## src/rtl/modcounter_param.sv

```systemverilog
// ============================================================================
//  Module   : modcounter_param
//  Purpose  : Parametrised modulo-MOD up/down counter with wrap/saturate mode,
//             range-checked load and terminal count for cascading.
//             Optional wrap event counter enabled by macro MODCNT_WRAPCNT_EN.
//  Revision : 1.0  initial release
// ============================================================================
`default_nettype none

module modcounter_param #(
  parameter int WIDTH = 4,
  parameter int MOD   = 10
) (
  input  logic             clk,
  input  logic             rst,
  input  logic             en,
  input  logic             up_dn,
  input  logic             sat,
  input  logic             lde,
  input  logic [WIDTH-1:0] ld,
  output logic [WIDTH-1:0] Q,
  output logic             tc,
  output logic             wrap,
  output logic             ld_err
`ifdef MODCNT_WRAPCNT_EN
  ,
  output logic [7:0]       wrap_cnt
`endif
);

  // Top of range held at WIDTH bits so MOD == 2^WIDTH needs no extra bit.
  localparam logic [WIDTH-1:0] MAX = WIDTH'(MOD - 1);
  localparam logic [WIDTH-1:0] ONE = WIDTH'(1);

  logic             at_max;
  logic             at_zero;
  logic [WIDTH-1:0] q_next;
  logic             wrap_next;
  logic             err_next;

  assign at_max  = (Q == MAX);
  assign at_zero = (Q == '0);
  assign tc      = en & ~lde & ((up_dn & at_max) | (~up_dn & at_zero));

  always_comb begin
    q_next    = Q;
    wrap_next = 1'b0;
    err_next  = 1'b0;
    if (lde) begin
      if (ld > MAX) begin
        q_next   = MAX;
        err_next = 1'b1;
      end else begin
        q_next   = ld;
      end
    end else if (en) begin
      if (up_dn) begin
        if (!at_max) begin
          q_next = Q + ONE;
        end else if (!sat) begin
          q_next    = '0;
          wrap_next = 1'b1;
        end
      end else begin
        if (!at_zero) begin
          q_next = Q - ONE;
        end else if (!sat) begin
          q_next    = MAX;
          wrap_next = 1'b1;
        end
      end
    end
  end

  always_ff @(posedge clk or negedge rst) begin
    if (!rst) begin
      Q      <= '0;
      wrap   <= 1'b0;
      ld_err <= 1'b0;
    end else begin
      Q      <= q_next;
      wrap   <= wrap_next;
      ld_err <= err_next;
    end
  end

`ifdef MODCNT_WRAPCNT_EN
  // Any load restarts the wrap tally; it sticks at 255 rather than rolling.
  always_ff @(posedge clk or negedge rst) begin
    if (!rst) begin
      wrap_cnt <= 8'd0;
    end else if (lde) begin
      wrap_cnt <= 8'd0;
    end else if (wrap_next && (wrap_cnt != 8'hFF)) begin
      wrap_cnt <= wrap_cnt + 8'd1;
    end
  end
`endif

endmodule

`default_nettype wire

```

## config.mk

```make
export PLATFORM = ihp-sg13g2
export DESIGN_NAME = modcounter_param
export DESIGN_NICKNAME = d
export VERILOG_FILES = /design/src/rtl/modcounter_param.sv
export SDC_FILE = /design/constraint.sdc
export NUM_CORES = 1
export LEC_CHECK = 0
export ABC_AREA = 1
export BUFFER_PORTS_ARGS = -buffer_cell sg13g2_buf_2
export CAP_MARGIN = 25
export CELL_PAD_IN_SITES_DETAIL_PLACEMENT = 0
export CELL_PAD_IN_SITES_GLOBAL_PLACEMENT = 1
export CORE_AREA = 18 18 81 84
export CTS_CLUSTER_DIAMETER = 150
export DETAILED_ROUTE_END_ITERATION = 12
export DIE_AREA = 0 0 99 102
export PLACE_DENSITY_LB_ADDON = 0.12
export SYNTH_ARGS = -nofsm -noshare
export SYNTH_HDL_FRONTEND = slang
export SYNTH_SLANG_ARGS = --single-unit
```

## constraint.sdc

```tcl
create_clock -name clk -period 1.93 [get_ports clk]
set_input_delay 0.0965 -clock clk [delete_from_list [all_inputs] [get_ports clk]]
set_output_delay 0.0965 -clock clk [all_outputs]
set_load 0.05 [all_outputs]
```

### Word-level counts from Yosys, hierarchy flattened

Cells that the tools add are included.

* multiplexer cells: 16
* $add $sub $neg: 2
* eq/ne operators: 3
* order comparisons: 1
* reductions and logical operators: 3
* bitwise operators: 7

Operators by type and width (number)
* 4-bit 2-to-1 mux: 8
* 1-bit 2-to-1 mux: 8
* 4-bit inequality test, second input constant: 2
* 4-bit by 1-bit adder with 4-bit output, second input constant: 1
* 1-bit AND: 4
* 4-bit equality test, second input constant: 1
* 4-bit greater-than comparator, second input constant: 1
* 4-bit logical NOT: 1
* 4-bit by 1-bit subtractor with 4-bit output, second input constant: 1
* 3-bit AND reduction: 1
* 1-bit inverter: 2
* 2-bit nonzero test: 1
* 1-bit bitwise OR: 1

* input port bits: 10
* output and inout port bits: 7
* register bits: 6

### Longest topological paths before layout

Gate-level depths: netlist of run 1.

* depth in word-level cells: 5
* mapped depth: 9
* depth with buffers taken out: 9

### Least setup slack after synthesis of run 1

Ideal clock, no wire load.

* path kind: reg-to-output
* start point: register Q[0]
* end point: output port tc
* cell stages (with the launch flop): 6
* slack: 0.756 ns
* arrival: 1.077 ns
* cell sequence: dfrbpq_1 -> nor2_2 -> nand3_1 -> nand2_2 -> nand3_1 -> nor2_1

* word-level cells in the longest chain between the ends: 4

Ends and longest elaborated chain
* from (decl): line 21 `output logic [WIDTH-1:0] Q,`
* from (signal assigned): line 81 `Q <= q_next;`
* 4-bit equality test or 4-bit logical NOT (tied branches): line 41, 42
* 1-bit AND: line 43 `assign tc = en & ~lde & ((up_dn & at_max) | (~up_dn & at_zero));`
* 1-bit bitwise OR *: line 43
* 1-bit AND *: line 43
* to (decl): line 22 `output logic tc,`

Every way passes the cells marked *; elsewhere a longest branch is shown, timed or not.

### Worst setup path after layout of run 1

Ends and elaborated chain as after synthesis.

==> impl_metrics.toml, run 1 <==
[floorplan]
initial_core_util = 0.202
die-area_um2 = 10100
ios = 17
tap_cells = 0
die_w_um = 99
rows = 17
die_h_um = 102
core_um2 = 4010

[route]
drc = 0
wl_per_cell_um = 21.1
wl_mm = 1.88
firstDrtPassIters = 4
metal3WireLength_um = 795
wl_metal2_mm = 1.08
vias = 456
wl_metal4_um = 6
drt_iter0_drc = 18
postRouteAntennaNets = 0
vias_per_cell = 5.12

[timing]
tightest_slew_ps = 179
fin_tns_setup_ps = 0
fin_crit_sh = 0.606
fin_hold_ws_ps = 83.8
setup_viol = 0
drv_slew = 0
max_freq_mhz = 855
period_needed_ps = 1170
slew_headroom = 0.929
hold_violations = 0
drv_fanout = 0
finalClockSkew_ps = 0.811
grt_setup_unrepaired = "false"

[final_layout]
diodes = 0
area_growth_pct = 21.3
final_common_cell = "nand2_1"
nFillCells = 304
final_cell_mix = "nand2_1 (25), buf_2 (19), nand3_1 (15)"
nets = 101
drive_above_1_share = 0.270

[yosys]
yosysUniqueCellTypes = 14
yosys_warnings = 1
ys_seq_elements = 6
synth_fp_nets = 80
synth_area_per_cell_um2 = 11.6
syn-cell-area_um2 = 811
synth_cells = 70
synth_seq_area_share = 0.362

[run]
cap_violations = 0

[clocking]
cts_setup_buffers = 0
h-tree-depth = 1
cts.sinks = 6
clock_latency_ps = 140
cts-resized-gates = 0
cts_root_buf = "buf_2"
cts_buffers = 3
clk_path_buf_depth = 2
clkTransAtPathRegs_ps = 40
cts_hold_repair.buffers = 0
cts_tree = "done"

[critical_path]
crit_path_max_fanout = 8
worstSetupPathType = "flop to output port"
endpoint_kind = "output port"
reg2reg_from = "Q[0]"
crit_required_ps = 1830
critPathArrivalTime_ps = 1070
worstReg2RegEnd = "Q[3]"
r2r_cells = 8
crit_start = "Q[0]"
start_kind = "flop"
r2r_slack_ps = 890

[pwr]
p_leak_nw = 189
ir_drop_mv = 0.683
powerDensity_nw_per_um2 = 396

[grt]
antenna_found_initial = 0
grt_first_pass_wirelength_mm = 2.92
grt_max_degree = 9
grt_pass1_vias = 480
overflow = 0
grt_use_total = 0.0277

[place]
port-buffer-count = 16
gp_congestion = 0.459
hpwl_mm = 1.55

[hold_path]
hold_path_class = "primary input to flop"
min_path_cells = 2
hold_end = "wrap"
worstHoldStart = "sat"

[run_status]
status = "finished, final reports clean"
-- critical path: stages, from the launching register on --
cell	delay (ps)
dfrbpq_1	260
nor2_2	140
nand3_1	130
nand2_2	60
nand3_1	110
nor2_1	80
buf_2	150
-- area by class of cell --
cell class | instances | area (um^2) | area share
multi-input combinational | 57 | 477 | 0.485
sequential | 6 | 294 | 0.299
timing repair buffer | 16 | 145 | 0.148
inverter | 7 | 39.9 | 0.0406
clock buffer | 3 | 27.2 | 0.0277
-- per-layer routing --
layer | vias to the layer above | share of wire | GRT usage
Metal2 | 186 | 0.57 | 0.0752
Metal1 | 268 | - | -
Metal5 | - | 0 | 0
Metal3 | 2 | 0.42 | 0.0394
Metal4 | 0 | 0.0032 | 0
-- synth_stat cells, drive strengths merged --
cell | instances | area (um^2)
nor2b | 1 | 9.07
nor2 | 6 | 47.2
nand3 | 15 | 136
inv | 7 | 39.9
nand2 | 28 | 214
xnor2 | 1 | 14.5
nor3 | 1 | 9.07
a21oi | 2 | 18.1
nand2b | 2 | 18.1
dfrbpq | 6 | 294
nand4 | 1 | 10.9
-- worst max path at each step --
stage,slack (ps),endpoint
floorplan,760,tc
global placement,890,Q[3]
detailed placement,890,Q[3]
CTS,730,tc
global route,640,tc
finish,760,tc
-- kinds of logic after synthesis --
group	after synthesis	share of synthesized area
AOI/OAI and AO/OA	2	0.0224
xor gates and xnor gates	1	0.0179
buffers and inverters	7	0.0492
DFF	6	0.362
and+or+nand+nor	54	0.548
-- where the power goes --
part,internal (mW),switching (mW)
clock,0.0304,0.0254
sequential,0.189,0.0187
combinational,0.0433,0.0824
total,0.263,0.127
-- flip-flops by register name, indices dropped and copies added (netlist names) --
name,cells
Q,4
ld_err,1
wrap,1
-- stage by stage --
step	power (mW)	instance area [um^2]	setup WS, ps	util	instances
final	0.389	983	760	0.245	89
after global routing	0.413	983	642	0.245	89
after global placement	0.340	956	890	0.238	86
after detailed placement	0.337	956	885	0.238	86
after CTS	0.393	983	734	0.245	89
after floorplan	0.294	811	756	-	70
Power figures use the tool's default switching activity.
==> inputs of run 2 (changes only) <==
==> constraint.sdc (replaced) <==
create_clock -name clk -period 1.2 [get_ports clk]
set_input_delay 0.06 -clock clk [delete_from_list [all_inputs] [get_ports clk]]
set_output_delay 0.06 -clock clk [all_outputs]
set_load 0.05 [all_outputs]
==> run 2 against run 1 <==
Against the previous run: sequential share of layout area is 0.39 points lower; combinational power is 66% higher; core utilization is 0.63 points higher; sequential power is 62% higher; clock skew hardly changed; clock power is 61% higher; clock-buffer cell count stayed put.
==> impl_metrics.toml, run 2 (synthesized netlist as in run 1, its figures left out) <==
[floorplan]
die_w_um = 99
initial_core_util = 0.202
die_h_um = 102
tap_cells = 0
ios = 17
core_um2 = 4010
die-area_um2 = 10100
rows = 17

[timing]
grt_setup_unrepaired = "false"
period_needed_ps = 1050
finalClockSkew_ps = 1.05
max_freq_mhz = 950
hold_violations = 0
fin_ws_ps = 148
fin_tns_setup_ps = 0
setup_viol = 0
slew_headroom = 0.945
tightest_slew_ps = 137
drv_fanout = 0
fin_hold_ws_ps = 59.5
fin_crit_sh = 0.877
drv_slew = 0

[clocking]
cts_tree = "done"
cts.sinks = 6
cts_root_buf = "buf_2"
cts_buffers = 3
h-tree-depth = 1
clkTransAtPathRegs_ps = 40
cts_hold_repair.buffers = 0
clock_latency_ps = 140
clk_path_buf_depth = 2

[critical_path]
reg2reg_from = "Q[1]"
crit_required_ps = 1140
worstSetupPathType = "flop to output port"
crit_path_max_fanout = 7
critPathArrivalTime_ps = 990
start_kind = "flop"
crit_path_frequent_cell = "nand3_1"
crit_start = "Q[1]"
cp_cell_sequence = "nor2_2, nand3_1, nand2_2, nand3_1, nor2_1, buf_4"
endpoint_kind = "output port"
cp_slowest_cell = "dfrbpq_1"
crit_path_max_incr_delay_ps = 240

[route]
drt_iter0_drc = 19
firstDrtPassIters = 4
vias_per_cell = 5.27
postRouteAntennaNets = 0
drc = 0
wl_mm = 1.87
vias = 480
wl_per_cell_um = 20.5

[grt]
overflow = 0
grt_max_degree = 9
grt_use_total = 0.0274
grt_first_pass_wirelength_mm = 2.93
grt_pass1_vias = 491
antenna_found_initial = 0

[final_layout]
largest_registers = "Q (4), ld_err (1), wrap (1)"
largest_reg_flops = 4
nFillCells = 310
final_cells = 91
final_core_util = 0.252
final_cell_mix = "nand2_1 (25), buf_2 (18), nand3_1 (15)"
diodes = 0
final_common_cell = "nand2_1"
area_growth_pct = 24.4
nets = 103
max_flop_register = "Q"
drive_above_1_share = 0.297
fin_area_um2 = 1010

[hold_path]
worstHoldStart = "sat"
hold_path_class = "primary input to flop"

[place]
place_inst = 86
hpwl_mm = 1.51
port-buffer-count = 16
gp_congestion = 0.457
place_area_um2 = 956
dp_slack_ps = 164

[run_status]
status = "finished, final reports clean"

[pwr]
powerDensity_nw_per_um2 = 630
ir_drop_mv = 1.53
p_leak_nw = 186
p_total_mw = 0.635

[run]
cap_violations = 0
-- run 2: cell types whose count changed in the layout (fill, tap and decap cells not counted) --
cell,previous run,this run
buf_1,0,2
dfrbpq_1,6,4
dfrbpq_2,0,2
buf_2,19,18
buf_4,0,1
inv_1,6,5
inv_2,1,2
-- run 2: worst paths after layout --
kind                       cells after the start  slack [ps]      to
min in group asynchronous                      1         140    Q[3]
setup reg to reg                               8         220    Q[3]
max in group asynchronous                      1        1040  ld_err
hold / removal                                 2          60    wrap
setup / recovery                               6         150      tc
hold reg to reg                                2         360    Q[3]
-- run 2: per-layer routing --
layer / GRT usage / vias up / routed length (um)
Metal5: 0 / - / 0
Metal4: 0 / 0 / 11
Metal3: 0.0427 / 2 / 822
Metal2: 0.0696 / 207 / 1040
Metal1: - / 271 / -
-- run 2: layout make-up --
cell class	instances	area [um^2]	share of cell area
multi-input cells	57	477	0.473
flip-flops and latches	6	298	0.295
repair buffers	18	165	0.164
inverters	7	41.7	0.0414
clock buffers	3	27.2	0.0270
-- run 2: where the power goes --
group | switching (mW) | internal (mW)
Combinational | 0.134 | 0.0752
Clock | 0.0407 | 0.0489
Sequential | 0.0293 | 0.307
-- run 2: timing repair --
action | 4_1_cts | 5_1_grt
gates resized for setup | 0 | 4
hold endpoints to repair | 0 | 0
setup endpoints to repair | 0 | 1
setup buffers | 0 | 2
-- run 2: critical path: cells and delay by family (launching register included) --
kind	cells	cell delay, ps
AND/OR/NAND/NOR	5	480
buffers and inverters	1	140
flip-flops	1	240
==> inputs of run 3 (changes only) <==
==> constraint.sdc (replaced) <==
create_clock -name clk -period 1.2 [get_ports clk]
set_input_delay 0.24 -clock clk [delete_from_list [all_inputs] [get_ports clk]]
set_output_delay 0.24 -clock clk [all_outputs]
set_load 0.05 [all_outputs]
==> run 3 against run 2 <==
Against the previous run: global-route usage up 0.25 points; clock-buffer cell count unchanged; hold slack improved by 170 ps; cell count rose by 13%; first-iteration DRC count up 37%; design area increased by 12%; power rose by 7.6%; register-to-register slack about the same.
==> impl_metrics.toml, run 3 (synthesized netlist as in run 1, its figures left out) <==
[clocking]
cts_hold_repair.buffers = 0
cts_root_buf = "buf_2"
clock_latency_ps = 140
clkTransAtPathRegs_ps = 40
clk_path_buf_depth = 2
h-tree-depth = 1
cts_tree = "done"
cts.sinks = 6
cts_buffers = 3

[critical_path]
crit_required_ps = 960
worstReg2RegEnd = "Q[2]"
critPathArrivalTime_ps = 900
crit_start = "Q[0]"
reg2reg_from = "Q[0]"
worstSetupPathType = "flop to output port"
r2r_cells = 10
r2r_slack_ps = 210
crit_path_max_fanout = 4
start_kind = "flop"
endpoint_kind = "output port"

[floorplan]
core_um2 = 4010
initial_core_util = 0.202
die-area_um2 = 10100
ios = 17
tap_cells = 0
die_h_um = 102
die_w_um = 99
rows = 17

[grt]
use_metal2 = 0.0592
grt_use_total = 0.0299
grt_util_metal4 = 0
use_metal3 = 0.0598
overflow = 0
grt_pass1_vias = 551
grt_busiest_layer = "Metal3"
grt_first_pass_wirelength_mm = 3.23
antenna_found_initial = 0
grt_max_degree = 9

[timing]
drv_fanout = 0
setup_viol = 0
grt_setup_unrepaired = "true"
fin_ws_ps = 58.9
period_needed_ps = 1140
tightest_slew_ps = 117
drv_slew = 0
fin_hold_ws_ps = 230
max_freq_mhz = 876
slew_headroom = 0.953
hold_violations = 0
finalClockSkew_ps = 0.341
fin_crit_sh = 0.951

[final_layout]
max_flop_register = "Q"
largest_registers = "Q (4), ld_err (1), wrap (1)"
final_common_cell = "nand2_1"
diodes = 0
drive_above_1_share = 0.330
largest_reg_flops = 4
final_cells = 103
fin_area_um2 = 1120
final_core_util = 0.281
nets = 115
final_cell_mix = "nand2_1 (24), buf_2 (18), nand3_1 (15)"
area_growth_pct = 38.7

[run]
cap_violations = 0

[route]
postRouteAntennaNets = 0
firstDrtPassIters = 3
wl_per_cell_um = 20.4
wl_mm = 2.10
vias = 515
drc = 0
vias_per_cell = 5.00
drt_iter0_drc = 26

[pwr]
p_leak_nw = 180
ir_drop_mv = 1.72
powerDensity_nw_per_um2 = 607

[place]
hpwl_mm = 1.66
place_inst = 91
place_area_um2 = 996
port-buffer-count = 16
dp_slack_ps = 106
gp_congestion = 0.490

[hold_path]
worstHoldStart = "sat"
hold_end = "wrap"
min_path_cells = 2
hold_path_class = "primary input to flop"

[run_status]
status = "finished, final reports clean"
==> run 3: per-stage QoR <==
| stage | power [mW] | setup TNS, ps |
|---|---|---|
| after floorplan | 0.473 | 0 |
| after global placement | 0.560 | 0 |
| after detailed placement | 0.555 | 0 |
| after CTS | 0.657 | 0 |
| after global routing | 0.731 | -35.8 |
| final | 0.683 | 0 |
==> run 3: cell type report <==
cell class | instances | area, um^2
Inverter | 7 | 45.4
Multi-Input combinational cell | 57 | 490
Fill cell | 307 | 2880
Timing Repair Buffer | 30 | 261
Clock buffer | 3 | 27.2
Sequential cell | 6 | 301
==> run 3: worst max-delay path by stage <==
stage	endpoint	slack, ps	cells after the start
after floorplan	tc	2	5
after global placement	tc	90	7
after detailed placement	tc	110	7
after CTS	tc	2	6
after global routing	tc	-40	6
final	tc	60	6
==> run 3: repair_timing <==
item | CTS | global route
setup endpoints to repair | 1 | 1
setup buffers | 1 | 8
pin swaps | 2 | 4
endpoints found under the hold margin | 0 | 0
gates resized for setup | 2 | 9
==> run 3: critical path: stages (launching register included) <==
cell and delay (ps):
dfrbpq_2 200, nor2_2 70, nand3_1 110, nand2_2 60
nand3_1 120, nor2_2 90, buf_8 100
==> run 3: layer usage <==
metal	wire, um	part of all wire	vias to the layer above
Metal1	-	-	297
Metal2	1050	0.50	218
Metal3	1050	0.50	0
Metal4	0	0	0
Metal5	0	0	-
==> run 3: where the power goes <==
part | switching, mW | total (mW) | internal [mW]
Clock | 0.0445 | 0.0938 | 0.0491
Sequential | 0.0215 | 0.331 | 0.310
Combinational | 0.159 | 0.258 | 0.0988
Total | 0.225 | 0.683 | 0.457
